File: config.mk
export PLATFORM = ihp-sg13g2
export DESIGN_NAME = div_sequencer_flat
export DESIGN_NICKNAME = d
export VERILOG_FILES = /design/src/rtl/div_sequencer_pkg.sv /design/src/rtl/div_sequencer_if.sv /design/src/rtl/div_sequencer_step.sv /design/src/rtl/div_sequencer.sv /design/src/flat_wrapper.sv
export SDC_FILE = /design/constraint.sdc
export NUM_CORES = 1
export LEC_CHECK = 0
export BUFFER_PORTS_ARGS = -buffer_cell sg13g2_buf_2
export CORE_ASPECT_RATIO = 1.5
export CORE_UTILIZATION = 47
export DETAILED_ROUTE_END_ITERATION = 10
export HOLD_SLACK_MARGIN = 0.02
export PLACE_DENSITY = 0.66
export SLEW_MARGIN = 5
export SYNTH_ARGS = -nofsm -noshare
export SYNTH_HDL_FRONTEND = slang
export SYNTH_SLANG_ARGS = --single-unit
File: constraint.sdc
create_clock -name clk -period 3.3 [get_ports clk]
set_input_delay 0.165 -clock clk [delete_from_list [all_inputs] [get_ports clk]]
set_output_delay 0.165 -clock clk [all_outputs]
set_load 0.05 [all_outputs]
File: src/rtl/div_sequencer_pkg.sv
//------------------------------------------------------------------------------
// Module   : div_sequencer_pkg
// Purpose  : Shared CPU-wide definitions for the RV32M divide sequencer:
//            datapath widths, M-extension decode constants, FSM encoding,
//            and a two's-complement helper.
// Ports    : none (package)
// Revision : 1.0 - initial release
//------------------------------------------------------------------------------
`default_nettype none

package div_sequencer_pkg;

  localparam int XLEN  = 32;
  localparam int CNT_W = 5;

  // funct3 encodings of the divide/remainder group
  localparam logic [2:0] F3_DIV  = 3'b100;
  localparam logic [2:0] F3_DIVU = 3'b101;
  localparam logic [2:0] F3_REM  = 3'b110;
  localparam logic [2:0] F3_REMU = 3'b111;

  // Decoder-side constants that qualify a divide op before START is raised
  localparam logic [6:0] OPCODE_OP     = 7'b0110011;
  localparam logic [6:0] FUNCT7_MULDIV = 7'b0000001;

  typedef enum logic [1:0] {
    ST_IDLE  = 2'd0,
    ST_CALC  = 2'd1,
    ST_FIXUP = 2'd2,
    ST_DONE  = 2'd3
  } state_t;

  localparam logic [XLEN-1:0] INT_MIN  = {1'b1, {(XLEN-1){1'b0}}};
  localparam logic [XLEN-1:0] ALL_ONES = {XLEN{1'b1}};

  // Two's complement on XLEN bits; INT_MIN maps to itself.
  function automatic logic [XLEN-1:0] negate(input logic [XLEN-1:0] v);
    return ~v + {{(XLEN-1){1'b0}}, 1'b1};
  endfunction

endpackage

`default_nettype wire

File: src/rtl/div_sequencer_if.sv
//------------------------------------------------------------------------------
// Module   : div_sequencer_if
// Purpose  : EX-stage <-> divide sequencer handshake bundle.
// Ports    : master (EX stage) drives start/funct3/operand_a/operand_b/flush,
//            receives stall/busy/result/result_valid.
//            slave (sequencer) is the mirror image.
// Revision : 1.0 - initial release
//------------------------------------------------------------------------------
`default_nettype none

interface div_sequencer_if;
  import div_sequencer_pkg::*;

  logic            start;
  logic [2:0]      funct3;
  logic [XLEN-1:0] operand_a;
  logic [XLEN-1:0] operand_b;
  logic            flush;
  logic            stall;
  logic            busy;
  logic [XLEN-1:0] result;
  logic            result_valid;

  modport master (
    output start, funct3, operand_a, operand_b, flush,
    input  stall, busy, result, result_valid
  );

  modport slave (
    input  start, funct3, operand_a, operand_b, flush,
    output stall, busy, result, result_valid
  );

endinterface

`default_nettype wire

File: src/rtl/div_sequencer_step.sv
//------------------------------------------------------------------------------
// Module   : div_step
// Purpose  : One combinational radix-2 restoring divide iteration.
// Ports    : rem_in  - partial remainder, low XLEN-1 bits (its MSB is always
//                      zero before a shift, so it is not needed)
//            quo_in  - quotient/dividend shift register
//            divisor - divisor magnitude
//            rem_out - next partial remainder
//            quo_out - next quotient register (new quotient bit in LSB)
// Revision : 1.0 - initial release
//------------------------------------------------------------------------------
`default_nettype none

module div_step
  import div_sequencer_pkg::*;
(
  input  logic [XLEN-2:0] rem_in,
  input  logic [XLEN-1:0] quo_in,
  input  logic [XLEN-1:0] divisor,
  output logic [XLEN-1:0] rem_out,
  output logic [XLEN-1:0] quo_out
);

  logic [XLEN-1:0] shifted;
  logic [XLEN:0]   trial;

  // Next dividend bit enters the remainder from the top of the quotient reg.
  assign shifted = {rem_in, quo_in[XLEN-1]};
  assign trial   = {1'b0, shifted} - {1'b0, divisor};

  // trial[XLEN] set means the subtraction went negative: restore.
  assign rem_out = trial[XLEN] ? shifted : trial[XLEN-1:0];
  assign quo_out = {quo_in[XLEN-2:0], ~trial[XLEN]};

endmodule

`default_nettype wire

File: src/rtl/div_sequencer.sv
//------------------------------------------------------------------------------
// Module   : div_sequencer
// Purpose  : Multi-cycle RV32M DIV/DIVU/REM/REMU controller. Runs a restoring
//            divide on operand magnitudes, one quotient bit per cycle, then
//            applies sign fix-up. Divide-by-zero and INT_MIN/-1 complete
//            immediately. Stalls the pipeline until the result is ready.
// Ports    : clk - rising-edge clock
//            rst - asynchronous active-high reset
//            bus - div_sequencer_if.slave (start/funct3/operands/flush in,
//                  stall/busy/result/result_valid out)
// Revision : 1.0 - initial release
//------------------------------------------------------------------------------
`default_nettype none

module div_sequencer
  import div_sequencer_pkg::*;
(
  input  logic          clk,
  input  logic          rst,
  div_sequencer_if.slave bus
);

  localparam logic [CNT_W-1:0] CNT_LAST = CNT_W'(XLEN - 1);
  localparam logic [CNT_W-1:0] CNT_ONE  = {{(CNT_W-1){1'b0}}, 1'b1};

  state_t          state_q,   state_d;
  logic [CNT_W-1:0] cnt_q,    cnt_d;
  logic [XLEN-1:0] rem_q,     rem_d;
  logic [XLEN-1:0] quo_q,     quo_d;
  logic [XLEN-1:0] dvs_q,     dvs_d;
  logic [XLEN-1:0] result_q,  result_d;
  logic            rem_sel_q, rem_sel_d;
  logic            neg_quo_q, neg_quo_d;
  logic            neg_rem_q, neg_rem_d;

  logic            is_signed;
  logic            a_neg;
  logic            b_neg;
  logic [XLEN-1:0] step_rem;
  logic [XLEN-1:0] step_quo;
  logic [XLEN-1:0] fix_quo;
  logic [XLEN-1:0] fix_rem;

  assign is_signed = ~bus.funct3[0];
  assign a_neg     = is_signed & bus.operand_a[XLEN-1];
  assign b_neg     = is_signed & bus.operand_b[XLEN-1];
  assign fix_quo   = neg_quo_q ? negate(quo_q) : quo_q;
  assign fix_rem   = neg_rem_q ? negate(rem_q) : rem_q;

  div_step u_step (
    .rem_in  (rem_q[XLEN-2:0]),
    .quo_in  (quo_q),
    .divisor (dvs_q),
    .rem_out (step_rem),
    .quo_out (step_quo)
  );

  // State register
  always_ff @(posedge clk or posedge rst) begin
    if (rst) begin
      state_q   <= ST_IDLE;
      cnt_q     <= '0;
      rem_q     <= '0;
      quo_q     <= '0;
      dvs_q     <= '0;
      result_q  <= '0;
      rem_sel_q <= 1'b0;
      neg_quo_q <= 1'b0;
      neg_rem_q <= 1'b0;
    end else begin
      state_q   <= state_d;
      cnt_q     <= cnt_d;
      rem_q     <= rem_d;
      quo_q     <= quo_d;
      dvs_q     <= dvs_d;
      result_q  <= result_d;
      rem_sel_q <= rem_sel_d;
      neg_quo_q <= neg_quo_d;
      neg_rem_q <= neg_rem_d;
    end
  end

  // Next-state and datapath logic
  always_comb begin
    state_d   = state_q;
    cnt_d     = cnt_q;
    rem_d     = rem_q;
    quo_d     = quo_q;
    dvs_d     = dvs_q;
    result_d  = result_q;
    rem_sel_d = rem_sel_q;
    neg_quo_d = neg_quo_q;
    neg_rem_d = neg_rem_q;

    unique case (state_q)
      ST_IDLE: begin
        if (bus.start && !bus.flush) begin
          rem_sel_d = bus.funct3[1];
          neg_quo_d = a_neg ^ b_neg;
          neg_rem_d = a_neg;
          if (bus.operand_b == '0) begin
            result_d = bus.funct3[1] ? bus.operand_a : ALL_ONES;
            state_d  = ST_DONE;
          end else if (is_signed && bus.operand_a == INT_MIN &&
                       bus.operand_b == ALL_ONES) begin
            result_d = bus.funct3[1] ? '0 : INT_MIN;
            state_d  = ST_DONE;
          end else begin
            cnt_d   = CNT_LAST;
            rem_d   = '0;
            quo_d   = a_neg ? negate(bus.operand_a) : bus.operand_a;
            dvs_d   = b_neg ? negate(bus.operand_b) : bus.operand_b;
            state_d = ST_CALC;
          end
        end
      end
      ST_CALC: begin
        rem_d = step_rem;
        quo_d = step_quo;
        if (cnt_q == '0) begin
          state_d = ST_FIXUP;
        end else begin
          cnt_d = cnt_q - CNT_ONE;
        end
      end
      ST_FIXUP: begin
        result_d = rem_sel_q ? fix_rem : fix_quo;
        state_d  = ST_DONE;
      end
      ST_DONE: begin
        state_d = ST_IDLE;
      end
      default: begin
        state_d = ST_IDLE;
      end
    endcase

    // A flush abandons the op without touching the architectural result.
    if (bus.flush) begin
      state_d  = ST_IDLE;
      result_d = result_q;
    end
  end

  // Outputs
  always_comb begin
    bus.stall        = (bus.start && state_q == ST_IDLE && !bus.flush) ||
                       state_q == ST_CALC || state_q == ST_FIXUP;
    bus.busy         = (state_q != ST_IDLE);
    bus.result_valid = (state_q == ST_DONE);
    bus.result       = result_q;
  end

endmodule

`default_nettype wire

File: src/flat_wrapper.sv
// flat-port wrapper written by rule: the top's interface ports become plain ports
module div_sequencer_flat import div_sequencer_pkg::*;
  (clk, rst, bus_start, bus_funct3, bus_operand_a, bus_operand_b, bus_flush, bus_stall, bus_busy, bus_result, bus_result_valid);
  div_sequencer_if bus_i ();
  input  logic clk;
  input  logic rst;
  input wire logic [$bits(bus_i.start)-1:0] bus_start;
  input wire logic [$bits(bus_i.funct3)-1:0] bus_funct3;
  input wire logic [$bits(bus_i.operand_a)-1:0] bus_operand_a;
  input wire logic [$bits(bus_i.operand_b)-1:0] bus_operand_b;
  input wire logic [$bits(bus_i.flush)-1:0] bus_flush;
  output wire logic [$bits(bus_i.stall)-1:0] bus_stall;
  output wire logic [$bits(bus_i.busy)-1:0] bus_busy;
  output wire logic [$bits(bus_i.result)-1:0] bus_result;
  output wire logic [$bits(bus_i.result_valid)-1:0] bus_result_valid;
  assign bus_i.start = bus_start;
  assign bus_i.funct3 = bus_funct3;
  assign bus_i.operand_a = bus_operand_a;
  assign bus_i.operand_b = bus_operand_b;
  assign bus_i.flush = bus_flush;
  assign bus_stall = bus_i.stall;
  assign bus_busy = bus_i.busy;
  assign bus_result = bus_i.result;
  assign bus_result_valid = bus_i.result_valid;
  div_sequencer u_core (.clk(clk), .rst(rst), .bus(bus_i));
endmodule
# ---- After elaboration in Yosys (flattened, before gate mapping)
# Cells that the tools add are included.
dict set report totals {
  regBits 138
  out_inout_bits 35
  wordCells 90
  in_bits 71
}
dict set report classes {
  n_eq_ne 12
  add_sub_neg 6
  n_mux 31
  reduce_logical 20
  n_bitwise 12
}
# operator n
set op_table {}
lappend op_table {{$mux W32} 17}
lappend op_table {{$pmux W32 S2} 3}
lappend op_table {{$add A32 B1 Y32 const B} 4}
lappend op_table {{$not A32 Y32} 4}
lappend op_table {{$eq A32 B32 Y1 const B} 2}
lappend op_table {{$sub A32 B32 Y33} 1}
lappend op_table {{$logic_not A32 Y1} 1}
lappend op_table {{$mux W5} 4}
lappend op_table {{$reduce_and A4 Y1} 3}
lappend op_table {{$mux W2} 5}
lappend op_table {{$pmux W5 S2} 1}
lappend op_table {{$pmux W2 S4} 1}
lappend op_table {{$ne A2 B2 Y1 const B} 3}
lappend op_table {{$ne A3 B2 Y1 const B} 2}
lappend op_table {{$reduce_bool A2 Y1} 3}
lappend op_table {{$logic_and A1 B1 Y1} 5}
lappend op_table {{$logic_not A5 Y1} 1}
lappend op_table {{$not A1 Y1} 5}
lappend op_table {{$reduce_and A5 Y1} 1}
lappend op_table {{$sub A5 B1 Y5 const B} 1}
lappend op_table {{$eq A2 B2 Y1 const B} 2}
lappend op_table {{$reduce_and A2 Y1} 2}
lappend op_table {{$ne A3 B1 Y1 const B} 1}
lappend op_table {{$and A1 B1 Y1} 2}
lappend op_table {{other kinds (6)} 7}

# ---- Logic depth before layout (Yosys ltp)
# Gate-level depths: netlist of the first run.
dict set report depth {
  word_depth 8
  mapped_depth 17
  ltp_nobuf 12
}

# ---- Hierarchy
# Synthesis of the first run repeated with hierarchy kept, for this count alone.
dict set report hier_totals {
  hier_cells 1464
  hier_area_um2 20781.8
}
# mod cells_each instances seq_area_each_um2 area_each_um2
set by_module_without_submodules {}
lappend by_module_without_submodules {div_sequencer 1049 1 6760.5 16719.4}
lappend by_module_without_submodules {div_step 415 1 0.0 4062.4}

# ---- Worst setup path before layout of the first run
# OpenSTA, ideal clock, no wires.
dict set report synth_path {
  kind {reg2reg}
  from {register u_core.rem_q[1]}
  to {register u_core.result_q[30] (netlist: u_core.bus.result[30])}
  slack_ps 1072
  path_buffers 2
  required_ps 3182
  period_less_slack_ps 2228
  t_arrival_ps 2110
  setup_ps 118
  stages_incl_launch_ff 15
  path_cell_list {dfrbpq_1 > buf_2 > or4_1 > nor4_1 > nand4_1 > nor4_2 > nand4_1 > buf_2 > nor4_1 > nor2b_1 > nand2_1 > o21ai_1 > xor2_1 > a221oi_1 > a21o_1}
}
dict set report synth_via {
  elab_chain_len 5
}
# item line
set synth_rtl {}
lappend synth_rtl {{from (decl)} div_sequencer.sv:28} ;# logic [XLEN-1:0] rem_q, rem_d;
lappend synth_rtl {{from (signal assigned)} div_sequencer.sv:73} ;# rem_q <= rem_d;
lappend synth_rtl {{$not A32 Y32} div_sequencer_pkg.sv:38} ;# return ~v + {{(XLEN-1){1'b0}}, 1'b1};
lappend synth_rtl {{$add A32 B1 Y32} div_sequencer_pkg.sv:38}
lappend synth_rtl {{$mux W32} div_sequencer.sv:48} ;# assign fix_rem = neg_rem_q ? negate(rem_q) : rem_q;
lappend synth_rtl {{$mux W32} div_sequencer.sv:127} ;# result_d = rem_sel_q ? fix_rem : fix_quo;
lappend synth_rtl {{$pmux W32 S2} div_sequencer.sv:95} ;# unique case (state_q)
lappend synth_rtl {{to (signal assigned)} div_sequencer.sv:76} ;# result_q <= result_d;
lappend synth_rtl {{to (decl)} div_sequencer.sv:31} ;# logic [XLEN-1:0] result_q, result_d;
# No other way between the ends.
# A chain may end at the register's enable or synchronous reset.

# ---- Worst setup path after layout of the first run
dict set report layout_path {
  from {register u_core.dvs_q[0]}
  to {register u_core.rem_q[14]}
}
dict set report layout_via {
  elab_chain_len 3
}
# item line
set layout_rtl {}
lappend layout_rtl {{from (decl)} div_sequencer.sv:30} ;# logic [XLEN-1:0] dvs_q, dvs_d;
lappend layout_rtl {{from (signal assigned)} div_sequencer.sv:75} ;# dvs_q <= dvs_d;
lappend layout_rtl {{$sub A32 B32 Y33} div_sequencer_step.sv:29} ;# assign trial = {1'b0, shifted} - {1'b0, divisor};
lappend layout_rtl {{$mux W32} div_sequencer_step.sv:32} ;# assign rem_out = trial[XLEN] ? shifted : trial[XLEN-1:0];
lappend layout_rtl {{$pmux W32 S2} div_sequencer.sv:95}
# No other way between the ends.

==> impl_metrics.json, run 1 <==
{
  "vdd_drop_max_v": 0.0333,
  "wl_um": 42400,
  "skew_ns": 0.0122,
  "grt_pass1_wl_um": 66700,
  "cpLargestDelayFamily": "simple AND/OR/NAND/NOR gates",
  "syn_nets": 1602,
  "overflow": 0,
  "first_global_vias": 10400,
  "dr_wl_metal4_um": 2260,
  "yosys_warnings": 1,
  "htreeDepth": 5,
  "end_kind": "register",
  "dr_total_vias": 10800,
  "via_per_inst": 6.30,
  "internal_power_mw": 5.77,
  "powerDensity_nw_per_um2": 383,
  "crit_fanout": 8,
  "drt_first_iter_violations": 695,
  "syn_avg_cell_area_sq_um": 13.2,
  "synthesis.area_sq_um": 20300,
  "dp_cells": 1647,
  "grtUsageTotal": 0.0947,
  "cts.sinks": 138,
  "cts_tree": "built",
  "tightestPinTransition_ns": 0.461,
  "critPathKind": "reg2reg",
  "comb_power_share": 0.370,
  "ys_ff_latch": 138,
  "postCtsSetupBuffers": 0,
  "clk_latency_ns": 0.37,
  "ant_nets": 0,
  "seqPwrFrac": 0.393,
  "metal2Wirelength_um": 22400,
  "setup_viol": 0,
  "power_mw": 8.70,
  "critical_path.cell_chain": "nor2b_1 -> a21oi_2 -> nor4_1 -> or4_1 -> nand4_1 -> o21ai_1 -> a21oi_2 -> a221oi_1 -> or2_1 -> buf_1 -> buf_1 -> or4_1 -> nand3_1",
  "io_buffers": 104,
  "drv_fanout": 1,
  "drv_slew": 0,
  "fmax_mhz": 342,
  "switching_share": 0.336,
  "clock_path_buffers": 3,
  "std_cell_rows": 66,
  "chipHeight_um": 289,
  "crit_required_ns": 3.53,
  "fin_crit_sh": 0.885,
  "switching_power_mw": 2.92,
  "crit_buf_inv": 2,
  "p_leak_nw": 1320,
  "synthCells": 1531,
  "fin_tns_setup_ns": 0,
  "min_period_ns": 2.92,
  "gp_congestion": 0.540,
  "seq_area_frac_synth": 0.333,
  "worstPathArrival_ns": 3.16,
  "num_antenna_cells": 0,
  "syn2layout_area_growth_pct": 12.1,
  "dieArea_sq_um": 59200,
  "drt-wirelength-per-cell_um": 24.8,
  "cap_violations": 0,
  "numCtsBuffers": 49,
  "rsz0062_at_grt": "no",
  "start_util": 0.481,
  "hold_path_class": "in2reg",
  "stdcell_count": 1713,
  "synthDistinctLibCells": 34,
  "grt_max_degree": 17,
  "path_clk_slew_ns": 0.03,
  "violations": "max-fanout violations",
  "cts_root_buf": "buf_8",
  "drt_pass1_iterations": 5,
  "hpwl_um": 34300,
  "crit_slowest_cell": "nor4_1",
  "coreArea_sq_um": 42200,
  "status": "finished, violations left",
  "ctsResizeCount": 0,
  "tapCellCount": 0,
  "antenna_found_initial": 0,
  "nets": 1776,
  "wl_metal3_um": 17700,
  "pwr-share-clk": 0.237,
  "ios": 106,
  "max_stage_delay_ns": 0.29,
  "slew_headroom": 0.816,
  "die_w_um": 205,
  "hold_viol_final": 0,
  "drc": 0,
  "drive_gt1_frac": 0.100,
  "crit_path_start_kind": "register"
}
registers in the layout (all words and copies together) (netlist names):
name,flops
u_core.bus.result,32
u_core.state_q,2
u_core.rem_sel_q,1
u_core.neg_rem_q,1
u_core.quo_q,32
u_core.dvs_q,32
u_core.rem_q,32
u_core.neg_quo_q,1
u_core.cnt_q,5
routing by layer:
| layer | part of all wire | GRT usage | vias up |
|---|---|---|---|
| Metal2 | 0.53 | 0.244 | 4823 |
| Metal1 | - | - | 5641 |
| Metal5 | 0.0015 | 0 | - |
| Metal3 | 0.42 | 0.141 | 318 |
| Metal4 | 0.053 | 0.00487 | 8 |
Yosys cell counts:
library cell,instances,area (sq um)
a21o_1,11,140
a21oi_1,104,943
a21oi_2,3,43.5
a221oi_1,22,319
a22oi_1,47,510
and2_1,14,127
and3_1,2,25.4
and4_1,3,43.5
buf_1,98,711
buf_2,18,163
buf_4,12,174
buf_8,10,236
dfrbpq_1,138,6760
inv_1,65,354
mux2_1,8,145
nand2_1,193,1400
nand2_2,2,21.8
nand2b_1,66,599
nand3_1,21,191
nand3b_1,5,63.5
nand4_1,24,261
nor2_1,129,936
nor2_2,1,10.9
nor2b_1,36,327
nor3_1,53,481
nor3_2,1,16.3
nor4_1,26,283
nor4_2,5,109
o21ai_1,187,1700
or2_1,18,163
or3_1,6,76.2
or4_1,13,189
xnor2_1,117,1700
xor2_1,73,1060
power groups by stage:
stage | Sequential [mW] | Combinational [mW] | Clock (mW)
global route | 3.49 | 3.57 | 2.18
detailed placement | 3.44 | 3.19 | 0
global placement | 3.43 | 3.14 | 0
CTS | 3.43 | 3.21 | 2.09
finish | 3.42 | 3.22 | 2.07
floorplan | 3.52 | 2.40 | 0
final timing paths:
check                                 start               endpoint  slack, ns  cells past startpoint
hold / removal             bus_operand_b[5]        u_core.dvs_q[5]       0.04                      3
min in group asynchronous               rst  u_core.bus.result[25]       0.19                      2
max in group asynchronous               rst   u_core.bus.result[7]       2.22                      6
hold reg to reg            u_core.dvs_q[25]       u_core.dvs_q[25]       0.28                      2
setup / recovery            u_core.dvs_q[0]       u_core.rem_q[14]       0.38                     13
setup reg to reg            u_core.dvs_q[0]       u_core.rem_q[14]       0.38                     13
cell usage in the layout, fill, tap and decap left out, drive strengths merged:
cell	Yosys	layout
buf	138	303
nand2	195	195
nor4	31	31
and2	14	14
nand3	21	21
a21oi	107	107
dlygate4sd3	0	7
nor2	130	130
dfrbpq	138	138
a22oi	47	47
nand2b	66	66
mux2	8	8
or4	13	13
a221oi	22	22
and3	2	2
nor3	54	54
inv	65	75
nor2b	36	36
a21o	11	11
xnor2	117	117
or2	18	18
nand3b	5	5
or3	6	6
o21ai	187	187
xor2	73	73
nand4	24	24
and4	3	3
timing repair:
item	CTS	global route
endpoints found under the setup margin	0	0
endpoints found under the hold margin	7	1
hold buffers	6	1
tightest hold or removal path: cells and delay by family:
kind            cells  cell delay, ns
xor+xnor            1            0.09
buf+inv             1            0.07
compound gates      1            0.05
logic make-up after synthesis:
kind of cell / after synthesis / synth area share
AND/OR/NAND/NOR: 618 / 0.263
AO/OA/AOI/OAI: 374 / 0.180
multiplexers: 8 / 0.00716
XOR/XNOR: 190 / 0.136
buffers and inverters: 203 / 0.0808
flip-flops: 138 / 0.333
cell type report:
| cell class | count | area, sq um |
|---|---|---|
| fill | 2525 | 19400 |
| multi-input combinational | 1190 | 11900 |
| sequential | 138 | 6760 |
| timing repair buffer | 261 | 2170 |
| clock buffer | 49 | 1500 |
| inverter | 65 | 354 |
| clock inverter | 10 | 54.4 |
through the flow:
| stage | hold WS [ns] | setup WS [ns] | util | instance area [sq um] |
|---|---|---|---|---|
| after CTS | 0.0227 | 0.386 | 0.539 | 22700 |
| after global placement | 0.273 | 0.371 | 0.499 | 21100 |
| after detailed placement | 0.276 | 0.284 | 0.499 | 21100 |
| after global routing | 0.0206 | 0.0924 | 0.539 | 22700 |
| final | 0.0432 | 0.378 | 0.539 | 22700 |
| after floorplan | 0.218 | 0.571 | - | 20300 |
No activity file was read; power rests on OpenSTA's default activity.
==> inputs of run 2 (changes only) <==
- ABC_AREA: default -> 1
- PLACE_DENSITY: 0.66 -> 0.69
==> impl_metrics.json, run 2 <==
{
  "coreArea_sq_um": 41700,
  "slew_headroom": 0.867,
  "metal2_usage": 0.255,
  "drc": 0,
  "yosys_warnings": 1,
  "worstPathArrival_ns": 3.46,
  "synth_area_leaders": "dfrbpq_1 (34%), nand2_1 (9.3%), o21ai_1 (8.6%)",
  "grt_pass1_wl_um": 66300,
  "drv_fanout": 1,
  "synth.top_cell.area_share": 0.342,
  "setup_viol": 0,
  "drt_first_iter_violations": 672,
  "syn_avg_cell_area_sq_um": 12.9,
  "powerDensity_nw_per_um2": 424,
  "min_period_ns": 3.20,
  "chipHeight_um": 286,
  "yosysMostFrequentCell": "nand2_1",
  "yosys_most_used_dff": "dfrbpq_1",
  "gp_congestion": 0.497,
  "synthesis.area_sq_um": 19700,
  "syn_nets": 1606,
  "synthCells": 1535,
  "antenna_found_initial": 0,
  "overflow": 0,
  "tapCellCount": 0,
  "place_ws_ns": -0.189,
  "drive_gt1_frac": 0.179,
  "crit_required_ns": 3.56,
  "grt_busiest_layer": "Metal2",
  "clock_path_buffers": 3,
  "dp_cells": 1809,
  "first_global_vias": 10600,
  "max_stage_delay_ns": 0.19,
  "dr_total_vias": 11000,
  "synthDistinctLibCells": 37,
  "die_w_um": 202,
  "clk_latency_ns": 0.37,
  "crit_fanout": 4,
  "layout_commonest_cell": "nand2_1",
  "end_kind": "register",
  "gr-usage-metal3": 0.141,
  "hpwl_um": 33400,
  "io_buffers": 104,
  "grt_use_metal4": 0.00287,
  "stdcell_count": 1906,
  "drt_pass1_iterations": 5,
  "wl_um": 42200,
  "num_antenna_cells": 0,
  "worst_slack_ns": 0.0952,
  "cap_violations": 0,
  "ant_nets": 0,
  "tightestPinTransition_ns": 0.333,
  "fin_tns_setup_ns": 0,
  "ios": 106,
  "drv_slew": 0,
  "cts_root_buf": "buf_8",
  "hold_path_class": "in2reg",
  "vdd_drop_max_v": 0.0115,
  "std_cell_rows": 66,
  "grtUsageTotal": 0.0964,
  "crit_slowest_cell": "dfrbpq_2",
  "nets": 1969,
  "cts.sinks": 138,
  "status": "finished, violations left",
  "netlist.top_cell.by_area": "dfrbpq_1",
  "via_per_inst": 5.80,
  "hold_viol_final": 0,
  "critPathKind": "reg2reg",
  "violations": "max-fanout violations",
  "fin_crit_sh": 0.971,
  "rsz0062_at_grt": "yes",
  "ys_ff_latch": 138,
  "numCtsBuffers": 49,
  "dieArea_sq_um": 57900,
  "start_util": 0.474,
  "crit_path_start_kind": "register",
  "p_leak_nw": 1240,
  "seq_area_frac_synth": 0.342,
  "path_clk_slew_ns": 0.03,
  "skew_ns": 0.0148,
  "cpMostUsedCell": "nor2_2",
  "htreeDepth": 5,
  "syn2layout_area_growth_pct": 21.0,
  "grt_max_degree": 17,
  "final_cell_mix": "nand2_1 (236), buf_1 (226), o21ai_1 (187), nor2_1 (147), a21oi_1 (140)",
  "fmax_mhz": 312,
  "yosys-top-cells-count": "nand2_1 (253), o21ai_1 (187), nor2_1 (160)",
  "cts_tree": "built",
  "drt-wirelength-per-cell_um": 22.2
}
[run 2: cell count changes after synthesis, moves of 41 or more]
| cell | previous run | this run |
|---|---|---|
| a21oi_1 | 104 | 145 |
| buf_1 | 98 | 33 |
| inv_1 | 65 | 129 |
| nand2_1 | 193 | 253 |
| nand3_1 | 21 | 114 |
| nand3b_1 | 5 | 56 |
| nor3_1 | 53 | 11 |
| xnor2_1 | 117 | 39 |
| xor2_1 | 73 | 21 |
[run 2: report_power, final]
group / switching (mW) / internal, mW / total [mW]
Combinational: 2.59 / 1.79 / 4.39
Sequential: 0.379 / 3.28 / 3.66
Clock: 0.634 / 1.45 / 2.08
[run 2: layer usage]
layer | wire length, um | up-vias
Metal5 | 20 | -
Metal4 | 2080 | 3
Metal3 | 17200 | 310
Metal2 | 23000 | 4794
Metal1 | - | 5941
[run 2: area by class of cell]
cell class                 instances  area [sq um]
clock buffer                      49          1500
clock inverter                    10          54.4
fill                            2402         17800
inverter                         144           869
multi-input combinational       1171         11100
sequential                       138          6760
timing repair buffer             394          3640
[run 2: timing repair]
action	CTS	global route
endpoints found under the hold margin	11	1
resized for setup	0	58
setup buffers	0	27
endpoints found under the setup margin	0	133
hold buffers	11	1
[run 2: path summary, 6_finish.rpt]
kind                                            start                     to  slack [ns]  depth (start not counted)
worst min register to register  u_core.bus.result[25]  u_core.bus.result[25]        0.29                          2
worst min-delay path                bus_operand_b[22]       u_core.dvs_q[22]        0.05                          3
max in group asynchronous                         rst   u_core.bus.result[5]        2.24                          6
min in group asynchronous                         rst  u_core.bus.result[31]        0.13                          2
worst max register to register        u_core.quo_q[0]  u_core.bus.result[27]         0.1                         32
worst max-delay path                  u_core.quo_q[0]  u_core.bus.result[27]         0.1                         32
[run 2: metrics by stage]
step           area (sq um)  utilization  power, mW  hold slack (ns)
5_1_grt               23900        0.573       10.8           0.0224
4_1_cts               23500        0.563       9.97           0.0206
2_1_floorplan         19700            -       6.76            0.226
6_report              23900        0.573       10.1           0.0456
3_3_place_gp          21700        0.521       7.72            0.279
3_5_place_dp          21700        0.521       7.83            0.283
[run 2: critical path: cells and delay by family (launching register included)]
| kind | cells | cell delay (ns) |
|---|---|---|
| AND/OR/NAND/NOR | 21 | 2.06 |
| buffers and inverters | 6 | 0.38 |
| flip-flops | 1 | 0.19 |
| multiplexers | 1 | 0.15 |
| AO/OA/AOI/OAI | 4 | 0.33 |
[run 2: cells by family (layout without fill, tap and decap cells)]
logic type             count (synthesis)  after routing  share of synthesized area
multiplexers                          22             22                     0.0212
AO/OA/AOI/OAI                        364            364                      0.172
XOR/XNOR                              60             60                     0.0441
flip-flops                           138            138                      0.342
buffers and inverters                226            597                      0.106
AND/OR/NAND/NOR                      725            725                      0.315
==> inputs of run 3 (changes only) <==
- SYNTH_HIERARCHICAL: default -> 1
==> impl_metrics.json, run 3 <==
{
  "crit_fanout": 6,
  "antenna_found_initial": 0,
  "startpoint": "u_core/quo_q[31]",
  "numCtsBuffers": 49,
  "crit_buf_inv": 4,
  "clock_path_buffers": 3,
  "ant_nets": 0,
  "drt-wirelength-per-cell_um": 19.8,
  "io_buffers": 104,
  "cts_root_buf": "buf_8",
  "switching_share": 0.339,
  "synthCells": 1733,
  "skew_ns": 0.00736,
  "cts_tree": "built",
  "dieArea_sq_um": 60600,
  "yosysMostFrequentCell": "nand2_1",
  "num_antenna_cells": 0,
  "crit_cells": 36,
  "hpwl_um": 31400,
  "powerDensity_nw_per_um2": 367,
  "clk_latency_ns": 0.37,
  "regToRegStartpoint": "u_core/quo_q[31]",
  "overflow": 0,
  "drc": 0,
  "die_w_um": 207,
  "drv_fanout": 1,
  "end_kind": "register",
  "fin_crit_sh": 0.870,
  "yosys_warnings": 5,
  "slew_headroom": 0.767,
  "synthesis.area_sq_um": 20800,
  "grt_pass1_wl_um": 61300,
  "reg2reg_depth": 36,
  "dr_total_vias": 10900,
  "internal_power_mw": 5.65,
  "yosys-top-cells-count": "nand2_1 (256), inv_1 (215), o21ai_1 (209)",
  "ys_ff_latch": 138,
  "seqPwrFrac": 0.400,
  "synthDistinctLibCells": 34,
  "seq_area_frac_synth": 0.325,
  "htreeDepth": 5,
  "rsz0062_at_grt": "no",
  "via_per_inst": 5.62,
  "drive_gt1_frac": 0.135,
  "path_clk_slew_ns": 0.03,
  "cpMostUsedCell": "nand2_2",
  "grt_max_degree": 17,
  "drt_first_iter_violations": 500,
  "crit_end": "u_core/rem_q[26]",
  "drt_pass1_iterations": 7,
  "comb_power_share": 0.361,
  "grtUsageTotal": 0.0842,
  "nets": 1996,
  "violations": "max-fanout violations",
  "final_cell_mix": "nand2_1 (256), inv_1 (225), o21ai_1 (209), a21oi_1 (176), nor2_1 (173)",
  "hold_viol_final": 0,
  "crit_path_start_kind": "register",
  "start_util": 0.480,
  "ios": 106,
  "drv_slew": 0,
  "first_global_vias": 10300,
  "max_stage_delay_ns": 0.26,
  "r2r-end": "u_core/rem_q[26]",
  "std_cell_rows": 67,
  "tightestPinTransition_ns": 0.584,
  "p_leak_nw": 1370,
  "chipHeight_um": 293,
  "fmax_mhz": 349,
  "cts.sinks": 138,
  "wl_um": 38300,
  "syn_avg_cell_area_sq_um": 12.0,
  "switching_power_mw": 2.90,
  "critPathKind": "reg2reg",
  "crit_required_ns": 3.54,
  "tapCellCount": 0,
  "fin_hold_ws_ns": 0.0420,
  "syn2layout_area_growth_pct": 12.0,
  "cpLargestDelayFamily": "simple AND/OR/NAND/NOR gates",
  "pwr-share-clk": 0.239,
  "yosys_most_used_dff": "dfrbpq_1",
  "vdd_drop_max_v": 0.0110,
  "coreArea_sq_um": 43400,
  "netlist.top_cell.by_area": "dfrbpq_1",
  "fin_tns_setup_ns": 0,
  "synth.top_cell.area_share": 0.325,
  "worstPathArrival_ns": 3.11,
  "cap_violations": 0,
  "syn_nets": 1804,
  "hold_path_class": "in2reg",
  "gp_congestion": 0.487,
  "ff2ff_setup_slack_ns": 0.43,
  "setup_viol": 0,
  "status": "finished, violations left",
  "min_period_ns": 2.87,
  "layout_commonest_cell": "nand2_1",
  "synth_area_leaders": "dfrbpq_1 (32%), o21ai_1 (9.1%), nand2_1 (8.9%)",
  "ctsResizeCount": 0,
  "crit_slowest_cell": "dfrbpq_1"
}
[run 3: cell count changes in the layout (fill, tap and decap cells not counted), sizes merged, moves of 22 or more]
cell	delta
a21oi	+32
nand2	+47
buf	-147
nand3b	-26
o21ai	+22
inv	+75
[run 3: metal layers]
metal	vias to the layer above	routed length, um	track usage
Metal5	-	0	0
Metal4	0	1200	0
Metal3	220	16500	0.132
Metal2	4552	20700	0.212
Metal1	6100	-	-
[run 3: timing repair]
item | CTS | global route
setup buffers | 0 | 2
endpoints found under the hold margin | 13 | 4
hold buffers | 12 | 4
setup endpoints to repair | 0 | 4
[run 3: cells by family after synthesis]
logic type             Yosys count  share of synthesized area
AND/OR/NAND/NOR                784                      0.322
XOR/XNOR                        73                     0.0509
flip-flops                     138                      0.325
AO/OA/AOI/OAI                  408                      0.181
multiplexers                     1                   0.000871
buffers and inverters          329                      0.121
[run 3: cell type report]
| cell class | instances | area (sq um) |
|---|---|---|
| fill | 2572 | 20100 |
| multi-input combinational | 1266 | 11500 |
| sequential | 138 | 6760 |
| timing repair buffer | 251 | 2250 |
| clock buffer | 49 | 1500 |
| inverter | 219 | 1210 |
| clock inverter | 10 | 54.4 |
[run 3: worst min path at each step]
stage	cells after the start	endpoint	from
CTS	3	u_core/dvs_q[3]	bus_operand_b[3]
floorplan	1	u_core/state_q[1]	bus_flush
detailed placement	2	u_core/bus.result[30]	u_core/bus.result[30]
global placement	2	u_core/bus.result[22]	u_core/bus.result[22]
finish	3	u_core/dvs_q[7]	bus_operand_b[7]
global route	3	u_core/dvs_q[7]	bus_operand_b[7]
[run 3: stage by stage]
| step | worst slack (ns) | total power, mW | cells | util | cell area (sq um) |
|---|---|---|---|---|---|
| 6_report | 0.431 | 8.55 | 1933 | 0.537 | 23300 |
| 5_1_grt | 0.0621 | 9.10 | 1933 | 0.537 | 23300 |
| 3_5_place_dp | 0.325 | 6.51 | 1856 | 0.495 | 21500 |
| 4_1_cts | 0.341 | 8.59 | 1927 | 0.535 | 23200 |
| 3_3_place_gp | 0.410 | 6.42 | 1856 | 0.495 | 21500 |
| 2_1_floorplan | 0.571 | 5.97 | 1733 | - | 20800 |
[run 3: tightest hold or removal path: cells and delay by family]
family	cells	cell delay (ns)
buffers and inverters	1	0.07
AO/OA/AOI/OAI	1	0.05
XOR/XNOR	1	0.08
[run 3: power by group through the flow]
stage | clock (mW) | combinational [mW] | sequential [mW]
2_1_floorplan | 0 | 2.34 | 3.62
3_3_place_gp | 0 | 3.00 | 3.42
3_5_place_dp | 0 | 3.06 | 3.45
4_1_cts | 2.07 | 3.09 | 3.43
5_1_grt | 2.15 | 3.46 | 3.49
6_report | 2.04 | 3.09 | 3.42
